<file path="src/rtl/rs_enc_framer_pkg.sv">
// Shared types and defaults for the RS encoder transmit framer.
// Imported by the framer top and its word-to-byte serialiser.
package rs_enc_framer_pkg;

    typedef enum logic [0:0] {
        SHIFT = 1'b0,
        PAD   = 1'b1
    } framer_state_t;

    localparam int         RS_K_DEFAULT   = 223;
    localparam logic [7:0] RS_PAD_DEFAULT = 8'h00;

    // Bits needed to count 0..k-1; never narrower than one bit so K=1 still elaborates.
    function automatic int blk_cnt_width(input int k);
        if (k < 2) begin
            return 1;
        end else begin
            return $clog2(k);
        end
    endfunction

endpackage

</file>
<file path="src/rtl/rs_enc_framer_word2byte_ser.sv">
// Holds one 32-bit message word and presents it a byte at a time, byte0 first.
// Reports the handshake of byte 3 so the framer knows when a word is finished.
module rs_enc_framer_word2byte_ser (
    input  logic        clk,
    input  logic        rst_n,
    input  logic [31:0] word_data,
    input  logic        word_accept,
    input  logic        byte_xfer,
    output logic        hold_vld,
    output logic [1:0]  byte_idx,
    output logic [7:0]  byte_data,
    output logic        last_byte_xfer
);

    logic [31:0] hold_q;
    logic [31:0] hold_d;
    logic        hold_vld_q;
    logic        hold_vld_d;
    logic [1:0]  byte_idx_q;
    logic [1:0]  byte_idx_d;

    // Next hold/index: a new word has priority over the byte-3 release it replaces.
    always_comb begin
        hold_d     = hold_q;
        hold_vld_d = hold_vld_q;
        byte_idx_d = byte_idx_q;
        if (word_accept) begin
            hold_d     = word_data;
            hold_vld_d = 1'b1;
            byte_idx_d = 2'd0;
        end else if (byte_xfer) begin
            byte_idx_d = byte_idx_q + 2'd1;
            if (byte_idx_q == 2'd3) begin
                hold_vld_d = 1'b0;
            end else begin
                hold_vld_d = hold_vld_q;
            end
        end else begin
            hold_vld_d = hold_vld_q;
        end
    end

    // Serialiser state registers.
    always_ff @(posedge clk or negedge rst_n) begin
        if (!rst_n) begin
            hold_q     <= 32'h0000_0000;
            hold_vld_q <= 1'b0;
            byte_idx_q <= 2'd0;
        end else begin
            hold_q     <= hold_d;
            hold_vld_q <= hold_vld_d;
            byte_idx_q <= byte_idx_d;
        end
    end

    // Byte select from the held word.
    always_comb begin
        byte_data = 8'h00;
        case (byte_idx_q)
            2'd0:    byte_data = hold_q[7:0];
            2'd1:    byte_data = hold_q[15:8];
            2'd2:    byte_data = hold_q[23:16];
            2'd3:    byte_data = hold_q[31:24];
            default: byte_data = 8'h00;
        endcase
    end

    assign hold_vld       = hold_vld_q;
    assign byte_idx       = byte_idx_q;
    assign last_byte_xfer = byte_xfer && (byte_idx_q == 2'd3);

endmodule

</file>
<file path="src/rtl/rs_enc_framer.sv">
// Serialises 32-bit message words into K-byte RS information blocks on an 8-bit AXIS,
// padding a short final block with PAD_BYTE and marking every block end with tlast.
module rs_enc_framer
    import rs_enc_framer_pkg::*;
#(
    parameter int         K        = RS_K_DEFAULT,
    parameter logic [7:0] PAD_BYTE = RS_PAD_DEFAULT
) (
    input  logic        core_clk,
    input  logic        rst_n,
    input  logic [31:0] input_tdata,
    input  logic        input_tvalid,
    input  logic        input_tlast,
    output logic        input_tready,
    output logic [7:0]  m_axis_tdata,
    output logic        m_axis_tvalid,
    output logic        m_axis_tlast,
    input  logic        m_axis_tready,
    output logic        pad_active,
    output logic [15:0] blocks_sent
);

    localparam int             BLK_W  = blk_cnt_width(K);
    localparam logic [BLK_W-1:0] K_LAST = BLK_W'(K - 1);

    framer_state_t    state_q;
    framer_state_t    state_d;
    logic [BLK_W-1:0] blk_cnt_q;
    logic [BLK_W-1:0] blk_cnt_d;
    logic [15:0]      blocks_sent_q;
    logic [15:0]      blocks_sent_d;
    logic             msg_last_q;
    logic             msg_last_d;
    logic             rdy_en_q;
    logic             rdy_en_d;

    logic             hold_vld_s;
    logic [1:0]       byte_idx_s;
    logic [7:0]       ser_byte_s;
    logic             last_byte_xfer_s;
    logic             word_accept_s;
    logic             byte_xfer_s;
    logic             axis_hs_s;
    logic             blk_at_last_s;
    logic             tvalid_s;
    logic [7:0]       tdata_s;
    logic             tready_s;

    assign blk_at_last_s = (blk_cnt_q == K_LAST);
    assign word_accept_s = input_tvalid && tready_s;
    assign byte_xfer_s   = (state_q == SHIFT) && hold_vld_s && m_axis_tready;
    assign axis_hs_s     = tvalid_s && m_axis_tready;

    rs_enc_framer_word2byte_ser u_ser (
        .clk            (core_clk),
        .rst_n          (rst_n),
        .word_data      (input_tdata),
        .word_accept    (word_accept_s),
        .byte_xfer      (byte_xfer_s),
        .hold_vld       (hold_vld_s),
        .byte_idx       (byte_idx_s),
        .byte_data      (ser_byte_s),
        .last_byte_xfer (last_byte_xfer_s)
    );

    // Output view per state; tready may take the next word in the same cycle byte 3 leaves.
    always_comb begin
        tvalid_s = 1'b0;
        tdata_s  = 8'h00;
        tready_s = 1'b0;
        case (state_q)
            SHIFT: begin
                tvalid_s = hold_vld_s;
                tdata_s  = ser_byte_s;
                tready_s = rdy_en_q && (!hold_vld_s ||
                           ((byte_idx_s == 2'd3) && m_axis_tready && !msg_last_q));
            end
            PAD: begin
                tvalid_s = 1'b1;
                tdata_s  = PAD_BYTE;
                tready_s = 1'b0;
            end
            default: begin
                tvalid_s = 1'b0;
                tdata_s  = 8'h00;
                tready_s = 1'b0;
            end
        endcase
    end

    // Block position, block counter and SHIFT/PAD sequencing.
    always_comb begin
        state_d       = state_q;
        msg_last_d    = msg_last_q;
        blk_cnt_d     = blk_cnt_q;
        blocks_sent_d = blocks_sent_q;
        rdy_en_d      = 1'b1;

        if (axis_hs_s) begin
            if (blk_at_last_s) begin
                blk_cnt_d     = {BLK_W{1'b0}};
                blocks_sent_d = blocks_sent_q + 16'd1;
            end else begin
                blk_cnt_d = blk_cnt_q + BLK_W'(1);
            end
        end else begin
            blk_cnt_d = blk_cnt_q;
        end

        case (state_q)
            SHIFT: begin
                if (word_accept_s) begin
                    msg_last_d = input_tlast;
                end else if (last_byte_xfer_s && msg_last_q) begin
                    // A message ending exactly on a block boundary needs no padding.
                    if (blk_at_last_s) begin
                        msg_last_d = 1'b0;
                    end else begin
                        state_d = PAD;
                    end
                end else begin
                    msg_last_d = msg_last_q;
                end
            end
            PAD: begin
                if (axis_hs_s && blk_at_last_s) begin
                    state_d    = SHIFT;
                    msg_last_d = 1'b0;
                end else begin
                    state_d = PAD;
                end
            end
            default: begin
                state_d = SHIFT;
            end
        endcase
    end

    // Framer state registers.
    always_ff @(posedge core_clk or negedge rst_n) begin
        if (!rst_n) begin
            state_q       <= SHIFT;
            blk_cnt_q     <= {BLK_W{1'b0}};
            blocks_sent_q <= 16'h0000;
            msg_last_q    <= 1'b0;
            rdy_en_q      <= 1'b0;
        end else begin
            state_q       <= state_d;
            blk_cnt_q     <= blk_cnt_d;
            blocks_sent_q <= blocks_sent_d;
            msg_last_q    <= msg_last_d;
            rdy_en_q      <= rdy_en_d;
        end
    end

    assign input_tready  = tready_s;
    assign m_axis_tvalid = tvalid_s;
    assign m_axis_tdata  = tdata_s;
    assign m_axis_tlast  = tvalid_s && blk_at_last_s;
    assign pad_active    = (state_q == PAD);
    assign blocks_sent   = blocks_sent_q;

endmodule

</file>
<file path="config.mk">
export PLATFORM = asap7
export DESIGN_NAME = rs_enc_framer
export DESIGN_NICKNAME = d
export VERILOG_FILES = /design/src/rtl/rs_enc_framer_pkg.sv /design/src/rtl/rs_enc_framer_word2byte_ser.sv /design/src/rtl/rs_enc_framer.sv
export SDC_FILE = /design/constraint.sdc
export NUM_CORES = 1
export LEC_CHECK = 0
export BUFFER_PORTS_ARGS = -buffer_cell BUFx4_ASAP7_75t_R
export CAP_MARGIN = 5
export CORE_MARGIN = 1
export CORE_UTILIZATION = 50
export CORNER = TC
export CTS_BUF_LIST = BUFx4_ASAP7_75t_R
export DETAILED_ROUTE_END_ITERATION = 16
export PLACE_DENSITY = 0.8
export SLEW_MARGIN = 30
export SYNTH_ARGS = -nofsm -noshare
export SYNTH_HDL_FRONTEND = slang
export SYNTH_SLANG_ARGS = --single-unit
</file>
<file path="constraint.sdc">
# times in ps, capacitances in fF
create_clock -name core_clk -period 685 [get_ports core_clk]
set_input_delay 205.5 -clock core_clk [delete_from_list [all_inputs] [get_ports core_clk]]
set_output_delay 205.5 -clock core_clk [all_outputs]
set_load 10 [all_outputs]
</file>
# Yosys cells after proc, flatten, opt, wreduce, memory -nomap -nowiden
# Cells that the tools add are included.
[totals]
register_bits = 62
wordCells = 59
out_inout_bits = 28
input_bits = 37
[classes]
reduce_logical = 20
n_eq_ne = 7
n_mux = 20
n_addsub = 3
bitwise_logic = 1
[ops]
columns = ["op", "count"]
rows = [
  ["one-hot mux 8 bit (4 select lines)", 1],
  ["adder 16 x 1 -> 16 bit (second input constant)", 1],
  ["one-hot mux 8 bit (2 select lines)", 1],
  ["logical AND 1 bit", 11],
  ["2-to-1 mux 1 bit", 11],
  ["adder 8 x 1 -> 8 bit (second input constant)", 1],
  ["== test 8 bit (second input constant)", 1],
  ["2-to-1 mux 8 bit", 1],
  ["one-hot mux 1 bit (2 select lines)", 4],
  ["== test 2 bit (second input constant)", 2],
  ["2-to-1 mux 2 bit", 2],
  ["AND reduction 2 bit", 2],
  ["nonzero test 2 bit", 2],
  ["inequality test 3 x 1 -> 1 bit (second input constant)", 1],
  ["inequality test 3 x 2 -> 1 bit (second input constant)", 1],
  ["AND reduction 3 bit", 1],
  ["adder 2 x 1 -> 2 bit (second input constant)", 1],
  ["== test 2 x 1 -> 1 bit (second input constant)", 1],
  ["zero test 1 bit", 2],
  ["zero test 2 bit", 1],
  ["inequality test 2 x 1 -> 1 bit (second input constant)", 1],
  ["logical OR 1 bit", 1],
  ["inverter 1 bit", 1],
]

# Logic depth before layout (Yosys ltp)
# Gate-level depths: netlist (run 1).
[logic_depth]
depth_word = 9
mapped_depth = 6
mapped_depth_nobuf = 5

# By module
# From an unflattened synthesis (run 1), not the netlist that was laid out.
[unflattened]
hier_cells = 325
area_unflattened_um2 = 47.093
[modules_own_cells]
columns = ["mod", "n_inst", "seq_area_each_um2", "cells_each", "area_each_um2"]
rows = [
  ["rs_enc_framer_word2byte_ser", 1, 13.268, 179, 25.602],
  ["rs_enc_framer", 1, 10.235, 146, 21.491],
]

# Worst setup path before layout (run 1)
# OpenSTA, ideal clock, no wires.
[synth_path]
kind = "input-to-output"
startpoint = "in m_axis_tready"
endpoint = "out input_tready"
n_path_buf = 1
t_arrival_ps = 360.3
path_slack_ps = 119.2
t_required_ps = 479.5
cell_stages = 4
path_cell_list = "AND2x2 AO21x1 BUFx2 AND3x1"
[synth_between]
elab_chain_len = 5
[synth_rtl]
columns = ["element", "line_no", "rtl"]
rows = [
  ["start: declaration", "rs_enc_framer.sv:18", "input logic m_axis_tready,"],
  ["logical AND 1 bit (2 in series)", "rs_enc_framer.sv:76", "((byte_idx_s == 2'd3) && m_axis_tready && !msg_last_q));"],
  ["logical OR 1 bit", "rs_enc_framer.sv:75", "tready_s = rdy_en_q && (!hold_vld_s ||"],
  ["logical AND 1 bit", "rs_enc_framer.sv:75", ""],
  ["one-hot mux 1 bit (2 select lines)", "rs_enc_framer.sv:71", "case (state_q)"],
  ["end: declaration", "rs_enc_framer.sv:14", "output logic input_tready,"],
]
# No other way between the ends.

# Worst setup path after layout (run 1)
[layout_path]
startpoint = "reg blk_cnt_q[1]"
endpoint = "out m_axis_tlast"
[layout_between]
elab_chain_len = 2
[layout_rtl]
columns = ["element", "line_no", "rtl"]
rows = [
  ["start: declaration", "rs_enc_framer.sv:28", "logic [BLK_W-1:0] blk_cnt_q;"],
  ["start signal: assignment", "rs_enc_framer.sv:143", "blk_cnt_q <= {BLK_W{1'b0}};"],
  ["start signal: assignment", "rs_enc_framer.sv:149", "blk_cnt_q <= blk_cnt_d;"],
  ["== test 8 bit", "rs_enc_framer.sv:49", "assign blk_at_last_s = (blk_cnt_q == K_LAST);"],
  ["logical AND 1 bit", "rs_enc_framer.sv:159", "assign m_axis_tlast = tvalid_s && blk_at_last_s;"],
  ["end: declaration", "rs_enc_framer.sv:17", "output logic m_axis_tlast,"],
]
# No other way between the ends.

==> results of run 1 <==
## layer usage
metal | up-vias | routed length [um] | share of wire, %
M1 | 1308 | - | -
M2 | 1841 | 351 | 39
M3 | 216 | 410 | 45
M4 | 42 | 104 | 11
M5 | 0 | 43 | 4.7
M6 | 0 | 0 | 0
M7 | - | 0 | 0
## flip-flops by register name, indices dropped and copies added (netlist names)
signal          cells
u_ser.hold_q       32
blocks_sent        16
blk_cnt_q           8
u_ser.byte_idx      2
msg_last_q          1
pad_active          1
rdy_en_q            1
u_ser.hold_vld      1
## critical path, stage by stage (launching register included)
cell         delay, ps
DFFASRHQNx1         80
OR4x1               42
OR5x1              100
NOR2x1              21
BUFx4               40
## area by class of cell
cell class / count / area share [%]
Sequential cell: 62 / 39.3
Multi-Input combinational cell: 197 / 34.2
Timing Repair Buffer: 68 / 11.5
Tie cell: 63 / 4.61
Inverter: 61 / 4.49
Tap cell: 72 / 3.51
Clock buffer: 11 / 1.88
Clock inverter: 5 / 0.512
## worst max path at each step
stage                               to  cells after the start
after floorplan           input_tready                      4
after global placement    input_tready                      5
after detailed placement  input_tready                      5
after CTS                 m_axis_tlast                      4
after global routing      m_axis_tlast                      4
final                     m_axis_tlast                      4
## synthesized netlist by cell type (all sizes together), types with 2 or more instances
| cell | n | share of area, % |
|---|---|---|
| OR4 | 13 | 2.8 |
| DFFASRHQN | 62 | 49 |
| OR2 | 4 | 0.73 |
| BUF | 19 | 3.1 |
| OR3 | 11 | 2.0 |
| AND2 | 9 | 1.6 |
| INV | 61 | 5.6 |
| XNOR2 | 21 | 7.2 |
| NAND2 | 20 | 3.6 |
| OA21 | 10 | 2.1 |
| OAI21 | 3 | 0.73 |
| NOR2 | 3 | 0.55 |
| AO21 | 33 | 6.0 |
| AND3 | 39 | 7.1 |
| OA211 | 17 | 4.1 |
| OR5 | 6 | 1.5 |
| AND5 | 2 | 0.48 |
## through the flow
stage          std cells  worst slack, ps  util, %  instance area (um2)  total power [mW]
6_report             539              130     62.9                 59.8             0.508
5_1_grt              539              117     62.9                 59.8             0.526
4_1_cts              539              130     62.9                 59.8             0.509
3_5_place_dp         523              141     61.4                 58.3             0.441
3_3_place_gp         523              141     61.4                 58.3             0.438
2_1_floorplan        402              119        -                 50.8             0.394
## cells by family (layout without fill, tap and decap cells)
group / Yosys count / count (layout) / share of synthesized area [%]
AND/OR/NAND/NOR: 108 / 108 / 20.5
buffers and inverters: 80 / 145 / 8.64
AO/OA/AOI/OAI: 68 / 68 / 14.7
flip-flops: 62 / 62 / 48.8
XOR/XNOR: 21 / 21 / 7.15
other: 1 / 63 / 0.0909
## where the power goes
group	switching [mW]	internal (mW)	leakage [nW]
Clock	0.0378	0.0307	1.59
Sequential	0.0323	0.148	10.4
Combinational	0.143	0.115	29.8
==> impl_metrics.toml, run 1 <==
[floorplanning]
ios = 65
initial_core_util_pct = 50.6
die-area_um2 = 139
die_h_um = 11.8
chipWidth_um = 11.8
num_rows = 36
core_area_um2 = 95.0

[timing]
drv_slew = 0
finalSetupViolCount = 0
whs_ps = 70.2
max_clock_freq_ghz = 1.80
final_hold_viol_count = 0
slew_headroom_pct = 49.1
tns_ps = 0
rsz0062_at_grt = "no"
skew_ps = 4.27
tightest_slew_ps = 163
post-route-min-period_ps = 555
fin_crit_sh_pct = 81.0

[logic_synthesis]
async_flop_share_pct = 100
synthFlopType = "DFFASRHQNx1"
syn_area_per_cell_um2 = 0.142
syn-cell-area_um2 = 48.1
synth-seq-area-share_pct = 48.8
ys_seq_elements = 62
synth_warnings = 1
yosysUniqueCellTypes = 28
synthCells = 340

[worst_setup_path]
critPathCaptureType = "output pin"
critPathMaxFanout = 21
ff2ff_path_depth = 7
ff2ff_setup_slack_ps = 272
startpoint = "blk_cnt_q[1]$_DFFE_PN0P_"
cp.arrival_ps = 349
critPathKind = "reg -> out"
critPathLaunchType = "flip-flop"
r2r_end = "u_ser.hold_q[13]$_DFFE_PN0P_"
r2r-start = "u_ser.byte_idx[1]$_DFFE_PN0P_"
required_ps = 480

[global_route]
use_m4_pct = 2.73
grt_max_degree = 63
grt_busiest_layer = "M2"
grt_pass1_vias = 3233
grt_overflow = 0
grt_util_m3_pct = 15.2
grt_pass1_wl_mm = 1.49
track_usage_pct = 8.30
use_m2_pct = 20.3

[detailed_routing]
vias = 3407
drtPass1Iterations = 4
detail-route-antenna-nets = 0
drt_iter0_drc = 92
viasPerCell = 6.32
drc_errors = 0
wirelength_um = 910
wl_per_cell_um = 1.69

[cells_and_area]
layout_common_cells = "BUFx4 (75), TIEHIx1 (63), DFFASRHQNx1 (62), INVx1 (60), AND3x1 (39)"
area.growth.synth_to_final_pct = 24.2
fin_nets = 499
fillCellCount = 547
drive_gt1_share_pct = 30.8
multiInputGateArea_um2 = 20.4
seqCellArea_um2 = 23.5
num_antenna_cells = 0
mostFrequentLayoutCell = "BUFx4"

[pwr]
ir_drop_v = 0.00289
powerDensity_nw_per_um2 = 8500
cellLeakagePower_nw = 41.8

[clock_network]
cts.sinks = 62
cts.htree.levels = 3
cts_hold_buf = 0
cts_root_buf = "BUFx4"
clockBufferDepth = 2
cts-resized-gates = 0
insertion_delay_ps = 61
postCtsSetupBuffers = 0
path_clk_slew_ps = 22
cts_tree = "built"
cts_made_buffers = 9

[hold_path]
hold_class = "reg -> reg"
min_to = "u_ser.hold_q[29]$_DFFE_PN0P_"
hold_path_depth = 2
hp-start = "u_ser.hold_q[29]$_DFFE_PN0P_"

[placement]
place_congestion = 0.550
portBuffers = 64
hpwl_um = 654

[run]
drv_cap = 0

[run_status]
status = "completed"
Power figures use the tool's default switching activity.
==> run 2, diff against run 1 <==
--- a/config.mk
+++ b/config.mk
@@ -12,7 +12,7 @@
 export CORNER = TC
 export CTS_BUF_LIST = BUFx4_ASAP7_75t_R
 export DETAILED_ROUTE_END_ITERATION = 16
-export PLACE_DENSITY = 0.8
+export PLACE_DENSITY = 0.82
 export SLEW_MARGIN = 30
 export SYNTH_ARGS = -nofsm -noshare
 export SYNTH_HDL_FRONTEND = slang
==> constraint.sdc (replaced) <==
# times in ps, capacitances in fF
create_clock -name core_clk -period 470 [get_ports core_clk]
set_input_delay 141 -clock core_clk [delete_from_list [all_inputs] [get_ports core_clk]]
set_output_delay 141 -clock core_clk [all_outputs]
set_load 10 [all_outputs]
==> impl_metrics.toml, run 2 (synthesis results as in run 1) <==
[run_status]
status = "completed"

[floorplanning]
ios = 65
core_area_um2 = 95.0
initial_core_util_pct = 50.6
die_h_um = 11.8
num_rows = 36
chipWidth_um = 11.8
die-area_um2 = 139

[pwr]
powerDensity_nw_per_um2 = 12300
total_power_mw = 0.738
p_sw_share_pct = 42.0
clockPowerShare_pct = 12.7
ir_drop_v = 0.00539
p_sw_mw = 0.310
pwr-share-seq_pct = 35.4
cellLeakagePower_nw = 42.2
p_int_mw = 0.428
p_comb_share_pct = 52.0

[worst_setup_path]
slowest_delay_ps = 80
ff2ff_setup_slack_ps = 138
critPathMaxFanout = 5
critical_path_buf_inv_count = 1
critPathKind = "reg -> out"
r2r-start = "u_ser.byte_idx[1]$_DFFE_PN0P_"
critPathCaptureType = "output pin"
r2r_end = "u_ser.hold_q[24]$_DFFE_PN0P_"
required_ps = 329
path_delay_family = "simple AND/OR/NAND/NOR gates"
path_cells = "OR4x1 > OR5x1 > NOR2x1 > BUFx4"
critPathLaunchType = "flip-flop"
cpMaxStageDelayCell = "DFFASRHQNx1"
cp.arrival_ps = 289
ff2ff_path_depth = 7

[clock_network]
clockBufferDepth = 2
cts-resized-gates = 0
postCtsSetupBuffers = 0
cts_tree = "built"
insertion_delay_ps = 61
path_clk_slew_ps = 20
cts.sinks = 62
cts_made_buffers = 9
cts_hold_buf = 0
cts.htree.levels = 3
cts_root_buf = "BUFx4"

[global_route]
grt_max_degree = 63
grt_pass1_wl_mm = 1.53
grt_overflow = 0
grt_pass1_vias = 3458
track_usage_pct = 8.46

[run]
drv_cap = 0

[detailed_routing]
drt_iter0_drc = 131
drtPass1Iterations = 4
wirelength_um = 947
wl_per_cell_um = 1.75
vias = 3586
viasPerCell = 6.64
drc_errors = 0
detail-route-antenna-nets = 0

[timing]
drv_slew = 0
tns_ps = 0
finalSetupViolCount = 0
post-route-min-period_ps = 430
slew_headroom_pct = 48.3
fin_crit_sh_pct = 91.5
rsz0062_at_grt = "no"
max_clock_freq_ghz = 2.33
final_hold_viol_count = 0
skew_ps = 3.70
tightest_slew_ps = 166

[hold_path]
hold_class = "reg -> reg"
hold_path_depth = 2
min_to = "u_ser.hold_q[20]$_DFFE_PN0P_"
hp-start = "u_ser.hold_q[20]$_DFFE_PN0P_"

[cells_and_area]
area.growth.synth_to_final_pct = 24.5
num_antenna_cells = 0
max_flop_register = "u_ser.hold_q"
layout_common_cells = "BUFx4 (74), TIEHIx1 (63), DFFASRHQNx1 (62), INVx1 (60), AND3x1 (39)"
multiInputGateArea_um2 = 20.4
drive_gt1_share_pct = 31.0
fin_nets = 502
fillCellCount = 518
mostFrequentLayoutCell = "BUFx4"
largest_register_ffs = 32
seqCellArea_um2 = 23.5

[placement]
portBuffers = 64
place_congestion = 0.564
hpwl_um = 676
run 2: worst register-to-register path, delay by kind of cell, from the launching register on:
family	cells	stage delay, ps
buffers and inverters	3	113
AO/OA/AOI/OAI	2	71
AND/OR/NAND/NOR	2	71
flip-flops	1	61
run 2: through the flow:
stage | cells | setup WS [ps] | hold slack (ps) | util (%) | area, um2
floorplan | 402 | 33.2 | 67.2 | - | 50.8
global placement | 526 | 57.6 | 69.8 | 61.7 | 58.7
detailed placement | 526 | 54.8 | 70.0 | 61.7 | 58.7
CTS | 540 | 40.3 | 70.2 | 63.1 | 59.9
global route | 540 | 33.1 | 72.6 | 63.1 | 59.9
finish | 540 | 40.0 | 70.2 | 63.1 | 59.9
run 2: how the worst max path moves through the flow:
stage / from / end / cells past startpoint
after floorplan: m_axis_tready / input_tready / 4
after global placement: m_axis_tready / input_tready / 5
after detailed placement: m_axis_tready / input_tready / 5
after CTS: blk_cnt_q[1]$_DFFE_PN0P_ / m_axis_tlast / 4
after global routing: blk_cnt_q[1]$_DFFE_PN0P_ / m_axis_tlast / 4
final: blk_cnt_q[1]$_DFFE_PN0P_ / m_axis_tlast / 4
run 2: metal layers:
layer  vias to the layer above  GRT usage, %  wire [um]  part of all wire [%]
M7                           -             0          0                     0
M6                           0             0          0                     0
M5                           0          4.46         69                   7.3
M4                          66          1.80         83                   8.8
M3                         260          16.9        467                    49
M2                        1950          18.7        327                    35
M1                        1310             -          -                     -
run 2: layout make-up:
cell class	instances	area share, %
well taps	72	3.50
flip-flops and latches	62	39.2
clock inverters	4	0.389
tie cells	63	4.60
clock buffers	10	1.70
inverters	61	4.48
repair buffers	71	12.0
multi-input cells	197	34.1
run 2: power groups by stage:
| stage | logic [mW] | registers [mW] | clock network (mW) |
|---|---|---|---|
| finish | 0.383 | 0.261 | 0.0936 |
| global route | 0.398 | 0.264 | 0.0985 |
| CTS | 0.383 | 0.261 | 0.0936 |
| detailed placement | 0.382 | 0.264 | 0 |
| global placement | 0.378 | 0.263 | 0 |
| floorplan | 0.320 | 0.254 | 0 |
==> run 3, diff against run 2 <==
--- a/config.mk
+++ b/config.mk
@@ -8,11 +8,11 @@
 export BUFFER_PORTS_ARGS = -buffer_cell BUFx4_ASAP7_75t_R
 export CAP_MARGIN = 5
 export CORE_MARGIN = 1
-export CORE_UTILIZATION = 50
+export CORE_UTILIZATION = 53
 export CORNER = TC
 export CTS_BUF_LIST = BUFx4_ASAP7_75t_R
 export DETAILED_ROUTE_END_ITERATION = 16
-export PLACE_DENSITY = 0.82
+export PLACE_DENSITY = 0.86
 export SLEW_MARGIN = 30
 export SYNTH_ARGS = -nofsm -noshare
 export SYNTH_HDL_FRONTEND = slang
==> impl_metrics.toml, run 3 (synthesis results as in run 1) <==
[timing]
finalSetupViolCount = 0
fin_crit_sh_pct = 95.0
slew_headroom_pct = 51.5
tightest_slew_ps = 155
tns_ps = 0
max_clock_freq_ghz = 2.24
drv_slew = 0
rsz0062_at_grt = "no"
final_hold_viol_count = 0
post-route-min-period_ps = 447
skew_ps = 3.64
setup_ws_ps = 23.3

[worst_setup_path]
cp.arrival_ps = 306
required_ps = 329
critPathLaunchType = "flip-flop"
critPathKind = "reg -> out"
ff2ff_setup_slack_ps = 112
critPathCaptureType = "output pin"
critPathMaxFanout = 35

[detailed_routing]
viasPerCell = 6.52
vias = 3509
wirelength_um = 922
wl_m3_um = 420
drt_iter0_drc = 116
routed.top_layer = "M5"
route.m4.wl_um = 119
drtPass1Iterations = 4
detail-route-antenna-nets = 0
wirelength_m2_um = 331
drc_errors = 0
wl_per_cell_um = 1.71

[hold_path]
hold_class = "reg -> reg"

[clock_network]
cts.sinks = 62
cts-resized-gates = 0
cts_root_buf = "BUFx4"
cts_made_buffers = 9
cts.htree.levels = 3
path_clk_slew_ps = 19
cts_hold_buf = 0
insertion_delay_ps = 60
cts_tree = "built"
clockBufferDepth = 2
postCtsSetupBuffers = 0

[cells_and_area]
layout_common_cells = "BUFx4 (78), TIEHIx1 (63), DFFASRHQNx1 (62), INVx1 (60), AND3x1 (39)"
drive_gt1_share_pct = 31.3
multiInputGateArea_um2 = 20.4
area.growth.synth_to_final_pct = 24.8
final_cells = 538
num_antenna_cells = 0
final_util_pct = 69.2
max_flop_register = "u_ser.hold_q"
fin_nets = 502
fillCellCount = 456
stdcell_area_um2 = 60.0
seqCellArea_um2 = 23.5
mostFrequentLayoutCell = "BUFx4"
largest_register_ffs = 32

[pwr]
ir_drop_v = 0.00444
powerDensity_nw_per_um2 = 12500
cellLeakagePower_nw = 42.4

[placement]
place_congestion = 0.560
portBuffers = 64
pre_cts_ws_ps = 55.5
dp_cells = 522
dpl_cell_area_um2 = 58.5
hpwl_um = 654

[floorplanning]
core_area_um2 = 86.8
chipWidth_um = 11.5
die-area_um2 = 133
initial_core_util_pct = 55.5
num_rows = 34
ios = 65
die_h_um = 11.5

[global_route]
grt_pass1_wl_mm = 1.50
track_usage_pct = 8.58
grt_overflow = 0
grt_max_degree = 63
grt_pass1_vias = 3231

[run]
drv_cap = 0

[run_status]
status = "completed"
run 3: area by class of cell:
| class | instances | area share [%] |
|---|---|---|
| tie | 63 | 4.59 |
| tap | 68 | 3.30 |
| multi-input combinational | 197 | 34.0 |
| inverter | 61 | 4.47 |
| timing repair buffer | 71 | 11.9 |
| clock buffer | 14 | 2.38 |
| sequential | 62 | 39.2 |
| clock inverter | 2 | 0.194 |
run 3: per-layer routing:
| metal | global-route usage [%] | up-vias |
|---|---|---|
| M3 | 15.2 | 290 |
| M5 | 3.37 | 0 |
| M6 | 0 | 0 |
| M7 | 0 | - |
| M4 | 2.66 | 47 |
| M2 | 21.4 | 1857 |
| M1 | - | 1315 |
run 3: worst paths after layout:
check | startpoint | endpoint | depth (start not counted)
setup / recovery | u_ser.byte_idx[1]$_DFFE_PN0P_ | input_tready | 5
hold / removal | u_ser.hold_q[28]$_DFFE_PN0P_ | u_ser.hold_q[28]$_DFFE_PN0P_ | 2
setup reg to reg | u_ser.byte_idx[1]$_DFFE_PN0P_ | u_ser.hold_q[26]$_DFFE_PN0P_ | 7
hold reg to reg | u_ser.hold_q[28]$_DFFE_PN0P_ | u_ser.hold_q[28]$_DFFE_PN0P_ | 2
max in group asynchronous | rst_n | u_ser.hold_q[4]$_DFFE_PN0P_ | 1
min in group asynchronous | rst_n | blocks_sent[6]$_DFFE_PN0P_ | 1
run 3: critical path, cell delays in order (launching register included):
cell	delay [ps]
DFFASRHQNx1	55
BUFx3	53
NOR2x1	36
AO21x1	33
AND3x1	19
BUFx4	36
run 3: per-stage QoR:
| step | power (mW) | hold slack (ps) |
|---|---|---|
| after floorplan | 0.575 | 67.2 |
| after global placement | 0.639 | 69.6 |
| after detailed placement | 0.645 | 69.6 |
| after CTS | 0.750 | 69.9 |
| after global routing | 0.774 | 71.6 |
| final | 0.750 | 70.1 |
run 3: power breakdown:
part	internal, mW	switching, mW	leakage [nW]	total, mW
Sequential	0.216	0.0433	10.4	0.260
Clock	0.0539	0.0523	1.77	0.106
Combinational	0.170	0.214	30.3	0.384
Total	0.440	0.309	42.4	0.750
